==> config.mk <==
export PLATFORM = ihp-sg13g2
export DESIGN_NAME = l2_line_update_flat
export DESIGN_NICKNAME = d
export VERILOG_FILES = /design/src/rtl/l2_line_update_pkg.sv /design/src/rtl/l2_line_update_if.sv /design/src/rtl/l2_line_update_evict_ptr.sv /design/src/rtl/l2_line_update.sv /design/src/flat_wrapper.sv
export SDC_FILE = /design/constraint.sdc
export NUM_CORES = 1
export LEC_CHECK = 0
export BUFFER_PORTS_ARGS = -buffer_cell sg13g2_buf_4
export CAP_MARGIN = 30
export CORE_ASPECT_RATIO = 2
export CORE_UTILIZATION = 55
export DETAILED_ROUTE_END_ITERATION = 8
export GPL_ROUTABILITY_DRIVEN = 1
export PLACE_DENSITY = 0.84
export SYNTH_ARGS = -nofsm -noshare
export SYNTH_HDL_FRONTEND = slang
export SYNTH_SLANG_ARGS = --single-unit
==> constraint.sdc <==
create_clock -name clk -period 1.4 [get_ports clk]
set_input_delay 0.21 -clock clk [delete_from_list [all_inputs] [get_ports clk]]
set_output_delay 0.21 -clock clk [all_outputs]
set_load 0.01 [all_outputs]
==> src/rtl/l2_line_update_pkg.sv <==
// Shared L2 / Spandex types and constants for the line-update slice.
//
// Provides the default L2 geometry (ways, sets, words per line, tag width),
// the Spandex per-word state encoding (SPX_I must stay 0: an all-zero line
// is an invalid line), the sized scalar types used on the update and RAM
// buses, and the update FSM state type.
package l2_line_update_pkg;

    localparam int L2_WAYS        = 8;
    localparam int L2_SETS        = 256;
    localparam int WORDS_PER_LINE = 4;
    localparam int L2_TAG_BITS    = 20;
    localparam int SPX_STATE_BITS = 3;

    localparam int L2_WAY_W  = $clog2(L2_WAYS);
    localparam int L2_SET_W  = $clog2(L2_SETS);
    localparam int L2_LINE_W = WORDS_PER_LINE * SPX_STATE_BITS;

    typedef enum logic [SPX_STATE_BITS-1:0] {
        SPX_I = 3'd0,
        SPX_V = 3'd1,
        SPX_S = 3'd2,
        SPX_R = 3'd3
    } state_t;

    typedef logic [L2_WAY_W-1:0]       l2_way_t;
    typedef logic [L2_SET_W-1:0]       l2_set_t;
    typedef logic [L2_TAG_BITS-1:0]    l2_tag_t;
    typedef logic [WORDS_PER_LINE-1:0] word_mask_t;
    typedef logic [L2_LINE_W-1:0]      line_states_t;

    typedef enum logic [1:0] {
        ST_IDLE    = 2'd0,
        ST_READ    = 2'd1,
        ST_CAPTURE = 2'd2,
        ST_WRITE   = 2'd3
    } upd_fsm_t;

endpackage

==> src/rtl/l2_line_update_if.sv <==
// Bus interfaces for l2_line_update.
//
// l2_upd_if : request side, driven by the L2 controller FSM (master) and
//             consumed by l2_line_update (slave).
//   upd_valid/upd_ready handshake, upd_set/way/tag/write_tag/word_mask/
//   state/advance_evict request fields, upd_done and line_empty completion
//   pulses back to the controller.
// l2_ram_if : tag/state RAM port, driven by l2_line_update (master) and
//             served by the RAM (slave).
//   rd_en/rd_set read request, rd_tag/rd_states read data one cycle after
//   rd_en, wr_en/wr_set/wr_way/wr_tag/wr_states write request.
interface l2_upd_if
    import l2_line_update_pkg::*;
#(
    parameter int WAYS       = L2_WAYS,
    parameter int WORDS      = WORDS_PER_LINE,
    parameter int SETS       = L2_SETS,
    parameter int TAG_BITS   = L2_TAG_BITS,
    parameter int STATE_BITS = SPX_STATE_BITS
) ();

    logic                       upd_valid;
    logic                       upd_ready;
    logic [$clog2(SETS)-1:0]    upd_set;
    logic [$clog2(WAYS)-1:0]    upd_way;
    logic [TAG_BITS-1:0]        upd_tag;
    logic                       upd_write_tag;
    logic [WORDS-1:0]           upd_word_mask;
    logic [STATE_BITS-1:0]      upd_state;
    logic                       upd_advance_evict;
    logic                       upd_done;
    logic                       line_empty;

    modport master (
        output upd_valid, upd_set, upd_way, upd_tag, upd_write_tag,
               upd_word_mask, upd_state, upd_advance_evict,
        input  upd_ready, upd_done, line_empty
    );

    modport slave (
        input  upd_valid, upd_set, upd_way, upd_tag, upd_write_tag,
               upd_word_mask, upd_state, upd_advance_evict,
        output upd_ready, upd_done, line_empty
    );

endinterface

interface l2_ram_if
    import l2_line_update_pkg::*;
#(
    parameter int WAYS       = L2_WAYS,
    parameter int WORDS      = WORDS_PER_LINE,
    parameter int SETS       = L2_SETS,
    parameter int TAG_BITS   = L2_TAG_BITS,
    parameter int STATE_BITS = SPX_STATE_BITS
) ();

    logic                          rd_en;
    logic [$clog2(SETS)-1:0]       rd_set;
    logic [TAG_BITS-1:0]           rd_tag;
    logic [WORDS*STATE_BITS-1:0]   rd_states;
    logic                          wr_en;
    logic [$clog2(SETS)-1:0]       wr_set;
    logic [$clog2(WAYS)-1:0]       wr_way;
    logic [TAG_BITS-1:0]           wr_tag;
    logic [WORDS*STATE_BITS-1:0]   wr_states;

    modport master (
        output rd_en, rd_set, wr_en, wr_set, wr_way, wr_tag, wr_states,
        input  rd_tag, rd_states
    );

    modport slave (
        input  rd_en, rd_set, wr_en, wr_set, wr_way, wr_tag, wr_states,
        output rd_tag, rd_states
    );

endinterface

==> src/rtl/l2_line_update_evict_ptr.sv <==
// l2_evict_ptr: per-set round-robin eviction pointer array.
//
// Ports:
//   clk, rst    clock, synchronous active-high reset (clears every pointer)
//   upd_en      write ptr[upd_set] <= upd_ptr this cycle
//   upd_set     set whose pointer is written
//   upd_ptr     new pointer value
//   lookup_set  set queried by the lookup stage
//   evict_way   registered ptr[lookup_set], valid one cycle after lookup_set
//
// A write to the queried set is forwarded so evict_way never shows the stale
// pointer for the cycle after the write.
module l2_evict_ptr
    import l2_line_update_pkg::*;
#(
    parameter int SETS = L2_SETS,
    parameter int WAYS = L2_WAYS
) (
    input  logic                    clk,
    input  logic                    rst,
    input  logic                    upd_en,
    input  logic [$clog2(SETS)-1:0] upd_set,
    input  logic [$clog2(WAYS)-1:0] upd_ptr,
    input  logic [$clog2(SETS)-1:0] lookup_set,
    output logic [$clog2(WAYS)-1:0] evict_way
);

    localparam int WAY_W = $clog2(WAYS);

    logic [WAY_W-1:0] ptr [SETS];

    always_ff @(posedge clk) begin
        if (rst) begin
            for (int i = 0; i < SETS; i++) begin
                ptr[i] <= '0;
            end
            evict_way <= '0;
        end else begin
            if (upd_en) begin
                ptr[upd_set] <= upd_ptr;
            end
            // Same-edge forwarding of a write to the queried set.
            if (upd_en && (upd_set == lookup_set)) begin
                evict_way <= upd_ptr;
            end else begin
                evict_way <= ptr[lookup_set];
            end
        end
    end

endmodule

==> src/rtl/l2_line_update.sv <==
// l2_line_update: read-modify-write of one L2 way's tag and per-word Spandex
// states, plus the per-set round-robin eviction pointers.
//
// Ports:
//   clk, rst    clock, synchronous active-high reset
//   upd         l2_upd_if.slave  - request handshake, fields, done/empty pulses
//   ram         l2_ram_if.master - tag/state RAM read and write port
//   lookup_set  set queried for its eviction pointer
//   evict_way   registered eviction way for lookup_set
//
// One update every four cycles: accept (IDLE), read strobe (READ), capture
// of RAM data (CAPTURE), merged write (WRITE). All RAM-side and completion
// outputs are zero outside the state that drives them.
module l2_line_update
    import l2_line_update_pkg::*;
#(
    parameter int WAYS       = L2_WAYS,
    parameter int WORDS      = WORDS_PER_LINE,
    parameter int SETS       = L2_SETS,
    parameter int TAG_BITS   = L2_TAG_BITS,
    parameter int STATE_BITS = SPX_STATE_BITS
) (
    input  logic                    clk,
    input  logic                    rst,
    l2_upd_if.slave                 upd,
    l2_ram_if.master                ram,
    input  logic [$clog2(SETS)-1:0] lookup_set,
    output logic [$clog2(WAYS)-1:0] evict_way
);

    localparam int SET_W  = $clog2(SETS);
    localparam int WAY_W  = $clog2(WAYS);
    localparam int LINE_W = WORDS * STATE_BITS;

    // Replace the state of every masked word; unmasked words keep the stored state.
    function automatic logic [LINE_W-1:0] merge_states(
        input logic [LINE_W-1:0]     stored,
        input logic [WORDS-1:0]      mask,
        input logic [STATE_BITS-1:0] new_state
    );
        logic [LINE_W-1:0] merged;
        merged = stored;
        for (int j = 0; j < WORDS; j++) begin
            if (mask[j]) begin
                merged[j*STATE_BITS +: STATE_BITS] = new_state;
            end
        end
        return merged;
    endfunction

    function automatic logic line_all_invalid(input logic [LINE_W-1:0] states);
        logic empty;
        empty = 1'b1;
        for (int j = 0; j < WORDS; j++) begin
            if (states[j*STATE_BITS +: STATE_BITS] != STATE_BITS'(SPX_I)) begin
                empty = 1'b0;
            end
        end
        return empty;
    endfunction

    upd_fsm_t state, state_nxt;

    logic [SET_W-1:0]      req_set_p0;
    logic [WAY_W-1:0]      req_way_p0;
    logic [TAG_BITS-1:0]   req_tag_p0;
    logic                  req_write_tag_p0;
    logic [WORDS-1:0]      req_mask_p0;
    logic [STATE_BITS-1:0] req_state_p0;
    logic                  req_advance_p0;

    logic [TAG_BITS-1:0]   rd_tag_p1;
    logic [LINE_W-1:0]     rd_states_p1;

    logic [LINE_W-1:0]     merged_states;
    logic [TAG_BITS-1:0]   merged_tag;
    logic                  merged_empty;

    logic                  ptr_upd_en;
    logic [WAY_W-1:0]      ptr_next;

    always_ff @(posedge clk) begin
        if (rst) begin
            state <= ST_IDLE;
        end else begin
            state <= state_nxt;
        end
    end

    // Stage p0: request fields latched on acceptance.
    always_ff @(posedge clk) begin
        if ((state == ST_IDLE) && upd.upd_valid) begin
            req_set_p0       <= upd.upd_set;
            req_way_p0       <= upd.upd_way;
            req_tag_p0       <= upd.upd_tag;
            req_write_tag_p0 <= upd.upd_write_tag;
            req_mask_p0      <= upd.upd_word_mask;
            req_state_p0     <= upd.upd_state;
            req_advance_p0   <= upd.upd_advance_evict;
        end
    end

    // Stage p1: RAM read data, valid the cycle after the read strobe.
    always_ff @(posedge clk) begin
        if (state == ST_CAPTURE) begin
            rd_tag_p1    <= ram.rd_tag;
            rd_states_p1 <= ram.rd_states;
        end
    end

    // Stage p2: merge feeding the write port.
    always_comb begin
        merged_states = merge_states(rd_states_p1, req_mask_p0, req_state_p0);
        merged_tag    = req_write_tag_p0 ? req_tag_p0 : rd_tag_p1;
        merged_empty  = line_all_invalid(merged_states);
    end

    always_comb begin
        state_nxt      = state;
        upd.upd_ready  = 1'b0;
        upd.upd_done   = 1'b0;
        upd.line_empty = 1'b0;
        ram.rd_en      = 1'b0;
        ram.rd_set     = '0;
        ram.wr_en      = 1'b0;
        ram.wr_set     = '0;
        ram.wr_way     = '0;
        ram.wr_tag     = '0;
        ram.wr_states  = '0;
        ptr_upd_en     = 1'b0;
        case (state)
            ST_IDLE: begin
                upd.upd_ready = 1'b1;
                if (upd.upd_valid) begin
                    state_nxt = ST_READ;
                end
            end
            ST_READ: begin
                ram.rd_en  = 1'b1;
                ram.rd_set = req_set_p0;
                state_nxt  = ST_CAPTURE;
            end
            ST_CAPTURE: begin
                state_nxt = ST_WRITE;
            end
            ST_WRITE: begin
                ram.wr_en      = 1'b1;
                ram.wr_set     = req_set_p0;
                ram.wr_way     = req_way_p0;
                ram.wr_tag     = merged_tag;
                ram.wr_states  = merged_states;
                upd.upd_done   = 1'b1;
                upd.line_empty = merged_empty;
                ptr_upd_en     = req_advance_p0;
                state_nxt      = ST_IDLE;
            end
            default: begin
                state_nxt = ST_IDLE;
            end
        endcase
    end

    // Round-robin: the way just filled becomes most recent, so point past it
    // (natural wrap of the WAY_W-bit sum takes WAYS-1 back to 0).
    assign ptr_next = req_way_p0 + WAY_W'(1);

    l2_evict_ptr #(
        .SETS (SETS),
        .WAYS (WAYS)
    ) u_evict_ptr (
        .clk        (clk),
        .rst        (rst),
        .upd_en     (ptr_upd_en),
        .upd_set    (req_set_p0),
        .upd_ptr    (ptr_next),
        .lookup_set (lookup_set),
        .evict_way  (evict_way)
    );

endmodule

==> src/flat_wrapper.sv <==
// flat-port wrapper written by rule: the top's interface ports become plain ports
module l2_line_update_flat import l2_line_update_pkg::*;
#(
    parameter int WAYS       = L2_WAYS,
    parameter int WORDS      = WORDS_PER_LINE,
    parameter int SETS       = L2_SETS,
    parameter int TAG_BITS   = L2_TAG_BITS,
    parameter int STATE_BITS = SPX_STATE_BITS
)
  (clk, rst, lookup_set, evict_way, upd_upd_valid, upd_upd_set, upd_upd_way, upd_upd_tag, upd_upd_write_tag, upd_upd_word_mask, upd_upd_state, upd_upd_advance_evict, upd_upd_ready, upd_upd_done, upd_line_empty, ram_rd_en, ram_rd_set, ram_wr_en, ram_wr_set, ram_wr_way, ram_wr_tag, ram_wr_states, ram_rd_tag, ram_rd_states);
  l2_upd_if #(.WAYS(WAYS), .WORDS(WORDS), .SETS(SETS), .TAG_BITS(TAG_BITS), .STATE_BITS(STATE_BITS)) upd_i ();
  l2_ram_if #(.WAYS(WAYS), .WORDS(WORDS), .SETS(SETS), .TAG_BITS(TAG_BITS), .STATE_BITS(STATE_BITS)) ram_i ();
  input  logic clk;
  input  logic rst;
  input  logic [$clog2(SETS)-1:0] lookup_set;
  output logic [$clog2(WAYS)-1:0] evict_way;
  input wire logic [$bits(upd_i.upd_valid)-1:0] upd_upd_valid;
  input wire logic [$bits(upd_i.upd_set)-1:0] upd_upd_set;
  input wire logic [$bits(upd_i.upd_way)-1:0] upd_upd_way;
  input wire logic [$bits(upd_i.upd_tag)-1:0] upd_upd_tag;
  input wire logic [$bits(upd_i.upd_write_tag)-1:0] upd_upd_write_tag;
  input wire logic [$bits(upd_i.upd_word_mask)-1:0] upd_upd_word_mask;
  input wire logic [$bits(upd_i.upd_state)-1:0] upd_upd_state;
  input wire logic [$bits(upd_i.upd_advance_evict)-1:0] upd_upd_advance_evict;
  output wire logic [$bits(upd_i.upd_ready)-1:0] upd_upd_ready;
  output wire logic [$bits(upd_i.upd_done)-1:0] upd_upd_done;
  output wire logic [$bits(upd_i.line_empty)-1:0] upd_line_empty;
  output wire logic [$bits(ram_i.rd_en)-1:0] ram_rd_en;
  output wire logic [$bits(ram_i.rd_set)-1:0] ram_rd_set;
  output wire logic [$bits(ram_i.wr_en)-1:0] ram_wr_en;
  output wire logic [$bits(ram_i.wr_set)-1:0] ram_wr_set;
  output wire logic [$bits(ram_i.wr_way)-1:0] ram_wr_way;
  output wire logic [$bits(ram_i.wr_tag)-1:0] ram_wr_tag;
  output wire logic [$bits(ram_i.wr_states)-1:0] ram_wr_states;
  input wire logic [$bits(ram_i.rd_tag)-1:0] ram_rd_tag;
  input wire logic [$bits(ram_i.rd_states)-1:0] ram_rd_states;
  assign upd_i.upd_valid = upd_upd_valid;
  assign upd_i.upd_set = upd_upd_set;
  assign upd_i.upd_way = upd_upd_way;
  assign upd_i.upd_tag = upd_upd_tag;
  assign upd_i.upd_write_tag = upd_upd_write_tag;
  assign upd_i.upd_word_mask = upd_upd_word_mask;
  assign upd_i.upd_state = upd_upd_state;
  assign upd_i.upd_advance_evict = upd_upd_advance_evict;
  assign upd_upd_ready = upd_i.upd_ready;
  assign upd_upd_done = upd_i.upd_done;
  assign upd_line_empty = upd_i.line_empty;
  assign ram_rd_en = ram_i.rd_en;
  assign ram_rd_set = ram_i.rd_set;
  assign ram_wr_en = ram_i.wr_en;
  assign ram_wr_set = ram_i.wr_set;
  assign ram_wr_way = ram_i.wr_way;
  assign ram_wr_tag = ram_i.wr_tag;
  assign ram_wr_states = ram_i.wr_states;
  assign ram_i.rd_tag = ram_rd_tag;
  assign ram_i.rd_states = ram_rd_states;
  l2_line_update #(.WAYS(WAYS), .WORDS(WORDS), .SETS(SETS), .TAG_BITS(TAG_BITS), .STATE_BITS(STATE_BITS)) u_core (.clk(clk), .rst(rst), .upd(upd_i), .ram(ram_i), .lookup_set(lookup_set), .evict_way(evict_way));
endmodule
==> results by group, run 1 <==
Run status
  • Status: complete, but fails checks
  • Failing checks: max-fanout violations, negative setup slack

Critical path
  • CP delay by family, top: simple AND/OR/NAND/NOR gates
  • WP data arrival: 1.91 ns
  • Worst path cell trace: nand2_2 > buf_8 > inv_16 > buf_16 > and2_2 > nand3_1 > buf_4 > nor2_2 > buf_8 > nand2_2 > buf_1 > o21ai_1
  • Crit path depth: 12
  • Critical path launch point: u_core.state[0]
  • Critical Path End: u_core.u_evict_ptr.ptr[216][2]
  • Worst R2R Path Depth: 12
  • Worst r2r src: u_core.state[0]
  • Crit end category: register
  • Startpoint types: register
  • Maximum single-stage delay on the critical path: ~0.2 ns
  • Worst R2R Setup Slack: -0.30 ns
  • Reg2Reg Capture Point: u_core.u_evict_ptr.ptr[216][2]
  • Critical path type: reg -> reg
  • Worst Path Required: 1.61 ns
  • Crit Path Max Fanout: 7
  • CP Buf/Inv Count: 6
  • CP max-delay cell: dfrbpq_2

GRT
  • Initial antenna violation count: 0
  • GRT Total Usage: 0.154
  • Gr ovfl total: 0
  • Wire length of the first global-routing pass: 309 mm
  • Vias in the first global route: 36800
  • Largest net degree at the start of global routing: 17

Clock tree
  • Clock sink count: around 850
  • Clk buf depth: 3
  • Clk root buf: buf_16
  • Clock transition at path regs: 0.03 ns
  • CTS H-tree depth: 4
  • Later-pin clock latency in the skew report: 0.37 ns
  • TritonCTS clock tree: done
  • TritonCTS buffer count: 123

Routing
  • Metal2 layer wirelength in the final routing: 113 mm
  • Metal3 wire length: 77.8 mm
  • Antenna Nets Post-Route: 0
  • First DRT Iteration DRCs: around 5300
  • Wire per inst: around 43 um
  • Avg Vias per Cell: 7.50
  • Top Layer Used: Metal5
  • DRT Pass-1 Iters: 5
  • Post-detailed-routing wire length: 239 mm
  • # DRC: 0
  • Metal4 routed WL: 47.6 mm
  • Routed via count: 41800

Yosys
  • Gate Count Post-Synth: 3972
  • Syn Std Cell Area: slightly above 0.08 mm2
  • Largest area contributor in the netlist: dfrbpq_1
  • Synth Warn #: 1
  • Distinct cells, synth: 39
  • Syn Area/Cell: 20.4 um2
  • Dominant synthesized flop cell: dfrbpq_1
  • Synth top area share: 0.510
  • Ranking of synthesized cells by area: dfrbpq_1, nand3b_1, mux4_1, o21ai_1, buf_4
  • Flops & latches, synth: 845
  • Register area share after synthesis: 0.510

STA
  • Slew headroom: 0.838
  • Pins over their fanout limit: 1
  • RSZ-0062 raised after global routing: true
  • Fin Hold WS: 0.211 ns
  • Final setup fails: 790
  • Worst Tran Pin Value: 0.405 ns
  • Setup WS post-layout: -0.301 ns
  • Final Max Tran Viols: 0
  • Final min period: 1.70 ns
  • Achievable clock frequency: approximately 590 MHz
  • Max Clock Skew: around 0.035 ns
  • Fin crit share: 1.22
  • Final hold viol count: 0

Placed design
  • Post-Place Setup Slack: -0.711 ns
  • Port-buffer cells: 141
  • Detailed Place HPWL: 148 mm
  • Routability cong.: 0.563

Floorplan
  • Die span in y: around 580 um
  • Die Wd: 307 um
  • Die area: 0.177 mm2
  • Row count: 143
  • Initial Util: 0.553
  • Core Region: 0.147 mm2
  • N_taps: 0
  • I/O pin total: 142

Job
  • Max-Cap Viols: 0

Power
  • PD cells: a little under 600 mW/mm2
  • Pleak: roughly 3700 nW
  • Worst VDD drop: between 0.015 and 0.02 V

Final layout
  • Post-layout nets: 5644
  • Commonest cells after routing, fill and taps aside: tiehi, dfrbpq_1, o21ai_1
  • Antenna Cells: 0
  • Fillers: 5207
  • Fraction of layout cells with a size suffix above 1: 0.201
  • Storage cell area: 0.0414 mm2
  • Most common cell after layout, fill and taps aside: tiehi
  • Multi-input logic area: 0.0331 mm2
  • Area growth syn-to-layout: 28.8%

Worst hold path
  • Hold path depth: 4
  • Hold crit path type: in -> reg
worst min-delay path: cells and delay by family:
kind,cells,cell delay [ns]
buffers and inverters,2,0.15
AOI/OAI and AO/OA,2,0.16
sequential cells by signal (all words and copies together), names as in the netlist:
| name | flops |
|---|---|
| u_core.u_evict_ptr.evict_way | 3 |
| u_core.rd_states_p1 | 12 |
| u_core.req_state_p0 | 3 |
| u_core.req_mask_p0 | 4 |
| u_core.rd_tag_p1 | 20 |
| u_core.req_write_tag_p0 | 1 |
| u_core.req_way_p0 | 3 |
| u_core.req_tag_p0 | 20 |
| u_core.req_advance_p0 | 1 |
| u_core.u_evict_ptr.ptr | 768 |
| u_core.req_set_p0 | 8 |
| u_core.state | 2 |
stage by stage:
stage | cells | utilization | cell area [um2] | power [W] | setup TNS [ns]
6_report | 5566 | 0.713 | 105000 | 0.0621 | -125.27
5_1_grt | 5566 | 0.713 | 105000 | 0.0631 | -189.34
4_1_cts | 5496 | 0.696 | 102000 | 0.0610 | -40.60
3_5_place_dp | 5255 | 0.632 | 92600 | 0.0403 | -112.77
3_3_place_gp | 5252 | 0.632 | 92600 | 0.0402 | -80.52
2_1_floorplan | 4816 | - | 87200 | 0.0377 | 0
where the power goes:
| part | switching [W] | internal (W) |
|---|---|---|
| registers | 0.000389 | 0.0334 |
| clock network | 0.00755 | 0.0134 |
| logic | 0.00420 | 0.00319 |
synth_stat cells (3+ instances only):
cell type / number
buf_8: 49
nor2b_1: 12
o21ai_1: 789
nor4_1: 6
inv_2: 3
or2_1: 4
buf_2: 159
inv_1: 6
mux2_1: 105
nor3_1: 18
mux4_1: 205
nand4_1: 16
nand2_2: 92
nand2_1: 230
a22oi_1: 31
nand2b_1: 49
nor2_2: 8
buf_16: 13
buf_4: 174
a21o_1: 5
dfrbpq_1: 845
buf_1: 223
nand3_1: 18
a221oi_1: 10
or3_1: 3
and2_1: 25
nor2_1: 49
nand3b_1: 770
xnor2_1: 9
a21oi_1: 36
final cells by class:
cell class              instances  share of cell area
repair buffers               1238               0.171
clock buffers                 130              0.0562
multi-input cells            2497               0.317
flip-flops and latches        845               0.396
inverters                      11             0.00101
tie cells                     845              0.0587
kinds of logic (layout without fill, tap and decap cells):
| family | Yosys count | after routing | share of synthesized area |
|---|---|---|---|
| other cells | 1 | 845 | 0.0000895 |
| compound gates | 871 | 871 | 0.0990 |
| simple gates | 1306 | 1306 | 0.177 |
| xor+xnor | 10 | 10 | 0.00179 |
| buf+inv | 629 | 1379 | 0.0916 |
| flops | 845 | 845 | 0.510 |
| mux | 310 | 310 | 0.120 |
layer usage:
metal   global-route usage  vias to the layer above
Metal2               0.410                    20000
Metal1                   -                    17400
Metal3               0.179                     4194
Metal4              0.0523                       94
Metal5                   0                        -
repair_timing:
action                                  in CTS  in global routing
endpoints found under the setup margin     815                823
gates resized for setup                    298                265
pin swaps                                  215                180
endpoints found under the hold margin       67                  6
hold buffers                                67                  6
setup buffers                               57                 76
how the worst min path moves through the flow:
stage                                               from                               to  slack, ns
after global routing                       lookup_set[7]  u_core.u_evict_ptr.evict_way[1]       0.07
final                                      lookup_set[7]  u_core.u_evict_ptr.evict_way[1]       0.21
after global placement    u_core.u_evict_ptr.ptr[229][2]   u_core.u_evict_ptr.ptr[229][2]       0.28
after detailed placement  u_core.u_evict_ptr.ptr[228][2]   u_core.u_evict_ptr.ptr[228][2]       0.28
after CTS                               ram_rd_states[9]           u_core.rd_states_p1[9]      0.007
after floorplan           u_core.u_evict_ptr.ptr[107][0]   u_core.u_evict_ptr.ptr[107][0]       0.27
(Power assumes the default switching activity.)
==> run 2, diff against run 1 <==
Settings changed: PLACE_DENSITY 0.84 to 0.77.
==> run 2 against run 1 <==
The run still ends with max-fanout violations, negative setup slack unresolved. Sequential cell count is the same. Utilization shrank 0.41 points. Sequential share of layout area grew 0.24 points. Clock power is essentially flat. Setup slack gained 0.077 ns. Design area shrank 0.58%. Global-route usage shrank 1.1 points.
==> results by group, run 2 (synthesized netlist as in run 1, its figures left out) <==
Run status
  • Status: complete, but fails checks
  • Failing checks: max-fanout violations, negative setup slack

Critical path
  • CP Buf/Inv Count: 8 (+2)
  • Crit end category: register
  • Critical path type: reg -> reg
  • Critical path launch point: u_core.state[1]
  • Reg2Reg Capture Point: u_core.u_evict_ptr.ptr[83][2]
  • Maximum single-stage delay on the critical path: 0.19 ns (about the same)
  • CP max-delay cell: dfrbpq_1
  • Worst path cell trace: nand2_2 > buf_8 > inv_16 > and2_2 > nand3_1 > buf_4 > buf_1 > nor3_2 > buf_8 > buf_8 > buf_16 > nand2_2 > buf_1 > o21ai_1
  • Worst R2R Path Depth: 14 (+2)
  • Worst r2r src: u_core.state[1]
  • Worst Path Required: 1.63 ns (+0.02 ns)
  • Startpoint types: register
  • CP delay by family, top: buffers and inverters
  • Worst R2R Setup Slack: -0.22 ns (+0.08 ns)
  • WP data arrival: 1.86 ns (-0.05 ns)
  • Crit Path Max Fanout: 5 (-2)
  • CP most frequent cell: buf_8

Final layout
  • Regs by FF count: u_core.u_evict_ptr.ptr: 768 flops, u_core.rd_tag_p1: 20 flops, u_core.req_tag_p0: 20 flops
  • Core Util, Final: 0.709 (-0.00412)
  • Antenna Cells: 0 (unchanged)
  • Commonest cells after routing, fill and taps aside: tiehi, dfrbpq_1, o21ai_1
  • Design Area, Final: 0.104 mm2 (-0.58%)
  • Post-layout nets: 5607 (-0.66%)
  • Most common cell after layout, fill and taps aside: tiehi
  • Fraction of layout cells with a size suffix above 1: 0.208 (+0.00749)
  • Fillers: 5812 (+12%)
  • Max reg flops: 768 (unchanged)
  • Area growth syn-to-layout: 28.1%
  • Reg with most FFs: u_core.u_evict_ptr.ptr

STA
  • Final Max Tran Viols: 0 (unchanged)
  • Max Clock Skew: 0.0182 ns (-0.0171 ns)
  • RSZ-0062 raised after global routing: true
  • Setup_tns: -47.47 ns (+77.80 ns)
  • Fin Hold WS: 0.293 ns (+0.0822 ns)
  • Worst Tran Pin Value: 0.310 ns (-0.0951 ns)
  • Fin crit share: 1.16 (-0.0552)
  • Final hold viol count: 0 (unchanged)
  • Pins over their fanout limit: 1 (unchanged)
  • Final setup fails: 665 (-16%)
  • Final min period: 1.62 ns (-0.0773 ns)
  • Achievable clock frequency: 616 MHz (+4.8%)
  • Setup WS post-layout: -0.224 ns (+0.0773 ns)
  • Slew headroom: 0.876 (+0.0379)

Worst hold path
  • WHS Endpoint: u_core.u_evict_ptr.ptr[214][0]
  • Hold path start: u_core.u_evict_ptr.ptr[214][0]
  • Hold path depth: 2 (-2)
  • Hold crit path type: reg -> reg

Placed design
  • Port-buffer cells: 141 (unchanged)
  • Routability cong.: 0.556 (-1.3%)
  • Placed Area: 0.0922 mm2 (-0.47%)
  • Detailed Place HPWL: 148 mm (+0.25%)

Power
  • Pleak: 3610 nW (-2.4%)
  • Power, Total: 0.0615 W (-1.1%)
  • Worst VDD drop: 0.0380 V (+140%)
  • PD cells: 592 mW/mm2 (-0.50%)

Routing
  • Metal3 wire length: 71.6 mm (-8.0%)
  • DRT Pass-1 Iters: 5 (unchanged)
  • First DRT Iteration DRCs: 3528 (-34%)
  • # DRC: 0 (unchanged)
  • Post-detailed-routing wire length: 206 mm (-14%)
  • Wire per inst: 37.2 um (-13%)
  • Metal4 routed WL: 26.1 mm (-45%)
  • Antenna Nets Post-Route: 0 (unchanged)
  • Routed via count: 38100 (-8.9%)
  • Avg Vias per Cell: 6.88 (-8.3%)
  • Metal2 layer wirelength in the final routing: 107 mm (-5.0%)

Floorplan
  • I/O pin total: 142 (unchanged)
  • Row count: 143 (unchanged)
  • Die area: 0.177 mm2 (unchanged)
  • Initial Util: 0.553 (unchanged)
  • Core Region: 0.147 mm2 (unchanged)
  • Die Wd: 307 um (unchanged)
  • N_taps: 0 (unchanged)
  • Die span in y: 578 um (unchanged)

GRT
  • Largest net degree at the start of global routing: 17 (unchanged)
  • GRT Total Usage: 0.142 (-0.0114)
  • Gr ovfl total: 0 (unchanged)
  • Wire length of the first global-routing pass: 287 mm (-7.1%)
  • Vias in the first global route: 35500 (-3.6%)
  • Initial antenna violation count: 0 (unchanged)

Clock tree
  • TritonCTS buffer count: 123 (unchanged)
  • TritonCTS clock tree: done
  • Later-pin clock latency in the skew report: 0.37 ns (about the same)
  • Clock transition at path regs: 0.02 ns (about the same)
  • Clk buf depth: 3 (unchanged)
  • Clk root buf: buf_16
  • CTS H-tree depth: 4 (unchanged)
  • Clock sink count: 845 (unchanged)

Job
  • Max-Cap Viols: 0 (unchanged)
## run 2: cell count changes in the layout (fill, tap and decap cells not counted), sizes merged
| cell | previous run | this run |
|---|---|---|
| buf | 1295 | 1258 |
## run 2: worst max path at each step
| stage | endpoint | depth (start not counted) |
|---|---|---|
| finish | u_core.u_evict_ptr.ptr[83][2] | 14 |
| global route | u_core.u_evict_ptr.ptr[111][0] | 13 |
| floorplan | u_core.u_evict_ptr.evict_way[1] | 9 |
| CTS | u_core.u_evict_ptr.ptr[111][0] | 13 |
| global placement | u_core.u_evict_ptr.evict_way[1] | 11 |
| detailed placement | u_core.u_evict_ptr.evict_way[0] | 12 |
## run 2: tightest hold or removal path: stages (launching register included)
cell      delay, ns
dfrbpq_1       0.18
nand3b_1       0.04
o21ai_1        0.04
## run 2: what timing repair did
action | 4_1_cts | 5_1_grt
pin swaps | 271 | 206
gates resized for setup | 307 | 284
hold buffers | 73 | 0
endpoints found under the hold margin | 73 | 0
setup buffers | 83 | 66
endpoints found under the setup margin | 809 | 804
## run 2: power breakdown
part | switching, W | internal (W)
Sequential | 0.000345 | 0.0334
Combinational | 0.00392 | 0.00308
Clock | 0.00731 | 0.0134
## run 2: per-layer routing
layer	up-vias	GRT usage	part of all wire
Metal4	46	0.0295	0.13
Metal1	17300	-	-
Metal5	-	0.000272	0.0019
Metal2	18200	0.381	0.52
Metal3	2457	0.179	0.35
## run 2: layout make-up
cell class	instances	area, um2	share of cell area
Sequential cell	845	41400	0.399
Tie cell	845	6130	0.0590
Inverter	11	107	0.00103
Multi-Input combinational cell	2497	33100	0.319
Clock buffer	130	5880	0.0565
Timing Repair Buffer	1201	17200	0.166
## run 2: metrics by stage
step           cells  setup WS [ns]
2_1_floorplan   4816         0.0120
3_3_place_gp    5232         -0.464
3_5_place_dp    5233         -0.685
4_1_cts         5493         -0.130
5_1_grt         5529         -0.317
6_report        5529         -0.224
==> run 3, diff against run 2 <==
Settings changed: PLACE_DENSITY 0.77 to 0.81.
==> run 3 against run 2 <==
Sequential cell count unchanged. Design area decreased by 0.31%. Clock-buffer cell count unchanged. The flow still finishes with violations (max-fanout violations, negative setup slack). Maximum frequency decreased by 8.1%. Combinational power increased by 3.3%. Sequential power about the same. Total power increased by 0.64%. Sequential share of layout area increased by 0.14 points. Routed wire length increased by 5.5%. First-iteration DRC count increased by 26%. Clock power about the same. Register-to-register slack got worse by 0.14 ns.
==> results by group, run 3 (synthesized netlist as in run 1, its figures left out) <==
Power
  • Pleak: 3680 nW (+1.9%)
  • PD cells: 597 mW/mm2 (+0.96%)
  • Worst VDD drop: 0.0335 V (-12%)

STA
  • Achievable clock frequency: 566 MHz (-8.1%)
  • Final hold viol count: 0 (unchanged)
  • Fin crit share: 1.26 (+0.102)
  • Setup_tns: -99.10 ns (-51.62 ns)
  • Max Clock Skew: 0.0247 ns (+0.00651 ns)
  • Setup WS post-layout: -0.367 ns (-0.143 ns)
  • Worst Tran Pin Value: 0.330 ns (+0.0198 ns)
  • Final Max Tran Viols: 0 (unchanged)
  • Final setup fails: 754 (+13%)
  • Slew headroom: 0.869 (-0.00788)
  • Final min period: 1.77 ns (+0.143 ns)
  • Pins over their fanout limit: 1 (unchanged)
  • RSZ-0062 raised after global routing: true

Final layout
  • Antenna Cells: 0 (unchanged)
  • Area growth syn-to-layout: 27.7%
  • Fraction of layout cells with a size suffix above 1: 0.207 (-0.000865)
  • Most common cell after layout, fill and taps aside: tiehi
  • Design Area, Final: 0.104 mm2 (-0.31%)
  • Fillers: 5547 (-4.6%)
  • Post-layout nets: 5577 (-0.54%)
  • Regs by FF count: u_core.u_evict_ptr.ptr: 768 flops, u_core.rd_tag_p1: 20 flops, u_core.req_tag_p0: 20 flops
  • Core Util, Final: 0.707 (-0.00222)
  • Max reg flops: 768 (unchanged)
  • Commonest cells after routing, fill and taps aside: tiehi, dfrbpq_1, o21ai_1
  • Reg with most FFs: u_core.u_evict_ptr.ptr

Routing
  • Avg Vias per Cell: 7.18 (+4.4%)
  • # DRC: 0 (unchanged)
  • Metal4 routed WL: 33.6 mm (+28%)
  • Wire per inst: 39.4 um (+6.1%)
  • Antenna Nets Post-Route: 0 (unchanged)
  • DRT Pass-1 Iters: 5 (unchanged)
  • Routed via count: 39500 (+3.8%)
  • Metal3 wire length: 73.9 mm (+3.2%)
  • Metal2 layer wirelength in the final routing: 109 mm (+1.3%)
  • First DRT Iteration DRCs: 4433 (+26%)
  • Post-detailed-routing wire length: 217 mm (+5.5%)

Clock tree
  • TritonCTS clock tree: done
  • CTS H-tree depth: 4 (unchanged)
  • Clk root buf: buf_16
  • Later-pin clock latency in the skew report: 0.37 ns (about the same)
  • TritonCTS buffer count: 123 (unchanged)
  • Clk buf depth: 3 (unchanged)
  • Clock sink count: 845 (unchanged)
  • Clock transition at path regs: 0.03 ns (about the same)

Critical path
  • Worst Path Required: 1.57 ns (-0.06 ns)
  • Crit Path Max Fanout: 6 (+1)
  • Startpoint types: register
  • Critical path type: reg -> reg
  • Crit end category: register
  • WP data arrival: 1.94 ns (+0.08 ns)

GRT
  • Wire length of the first global-routing pass: 293 mm (+2.2%)
  • Vias in the first global route: 36000 (+1.6%)
  • Largest net degree at the start of global routing: 17 (unchanged)
  • Gr ovfl total: 0 (unchanged)
  • Initial antenna violation count: 0 (unchanged)
  • GRT Total Usage: 0.145 (+0.00246)

Floorplan
  • Die Wd: 307 um (unchanged)
  • Initial Util: 0.553 (unchanged)
  • Core Region: 0.147 mm2 (unchanged)
  • Die span in y: 578 um (unchanged)
  • Die area: 0.177 mm2 (unchanged)
  • I/O pin total: 142 (unchanged)
  • N_taps: 0 (unchanged)
  • Row count: 143 (unchanged)

Placed design
  • Port-buffer cells: 141 (unchanged)
  • Placed Area: 0.0927 mm2 (+0.57%)
  • Routability cong.: 0.587 (+5.5%)
  • Post-Place Setup Slack: -0.537 ns (+0.148 ns)
  • Detailed Place HPWL: 147 mm (-0.72%)

Worst hold path
  • Hold crit path type: in -> reg

Run status
  • Status: complete, but fails checks
  • Failing checks: max-fanout violations, negative setup slack

Job
  • Max-Cap Viols: 0 (unchanged)
-- run 3: cell count changes in the layout (fill, tap and decap cells not counted), sizes merged --
| cell | delta |
|---|---|
| buf | -30 |
-- run 3: per-layer routing --
layer,GRT usage,part of all wire,vias up
Metal2,0.389,0.50,18900
Metal1,-,-,17300
Metal3,0.177,0.34,3220
Metal4,0.0356,0.15,56
Metal5,0,0.0028,-
-- run 3: power by group --
part / switching [W] / total [W] / internal [W]
clock network: 0.00740 / 0.0208 / 0.0134
logic: 0.00407 / 0.00723 / 0.00316
registers: 0.000417 / 0.0338 / 0.0334
total: 0.0119 / 0.0619 / 0.0500
-- run 3: worst max-delay path, cell delays in order, from the launching register on --
cell	delay (ns)
dfrbpq_2	0.20
nand2_2	0.08
buf_8	0.11
inv_16	0.03
and2_2	0.12
nand3_1	0.12
buf_2	0.13
buf_2	0.08
nor2b_2	0.14
buf_8	0.13
buf_16	0.07
nand2_2	0.06
buf_8	0.10
o21ai_1	0.20
-- run 3: area by class of cell --
type / instances / area [um2] / share of cell area
multi-input cells: 2497 / 33200 / 0.320
flip-flops and latches: 845 / 41500 / 0.400
repair buffers: 1171 / 16900 / 0.163
inverters: 11 / 105 / 0.00102
tie cells: 845 / 6130 / 0.0592
clock buffers: 130 / 5880 / 0.0567
-- run 3: path summary, 6_finish.rpt --
kind,from,end,slack (ns),depth (start not counted)
worst max-delay path,u_core.state[0],u_core.u_evict_ptr.ptr[119][0],-0.37,13
worst max register to register,u_core.state[0],u_core.u_evict_ptr.ptr[119][0],-0.37,13
worst min register to register,u_core.u_evict_ptr.ptr[139][2],u_core.u_evict_ptr.ptr[139][2],0.29,2
worst min-delay path,rst,u_core.u_evict_ptr.ptr[64][0],0.23,4
-- run 3: repair_timing --
item | in CTS | in global routing
setup buffers | 39 | 69
hold buffers | 73 | 0
resized for setup | 255 | 282
setup endpoints to repair | 820 | 831
pin swaps | 265 | 228
hold endpoints to repair | 73 | 0
-- run 3: per-stage QoR --
stage	total power (W)	hold slack, ns	instances
global placement	0.0402	0.281	5237
finish	0.0619	0.234	5499
global route	0.0629	0.112	5499
CTS	0.0609	0.165	5453
detailed placement	0.0403	0.285	5237
floorplan	0.0377	0.271	4816
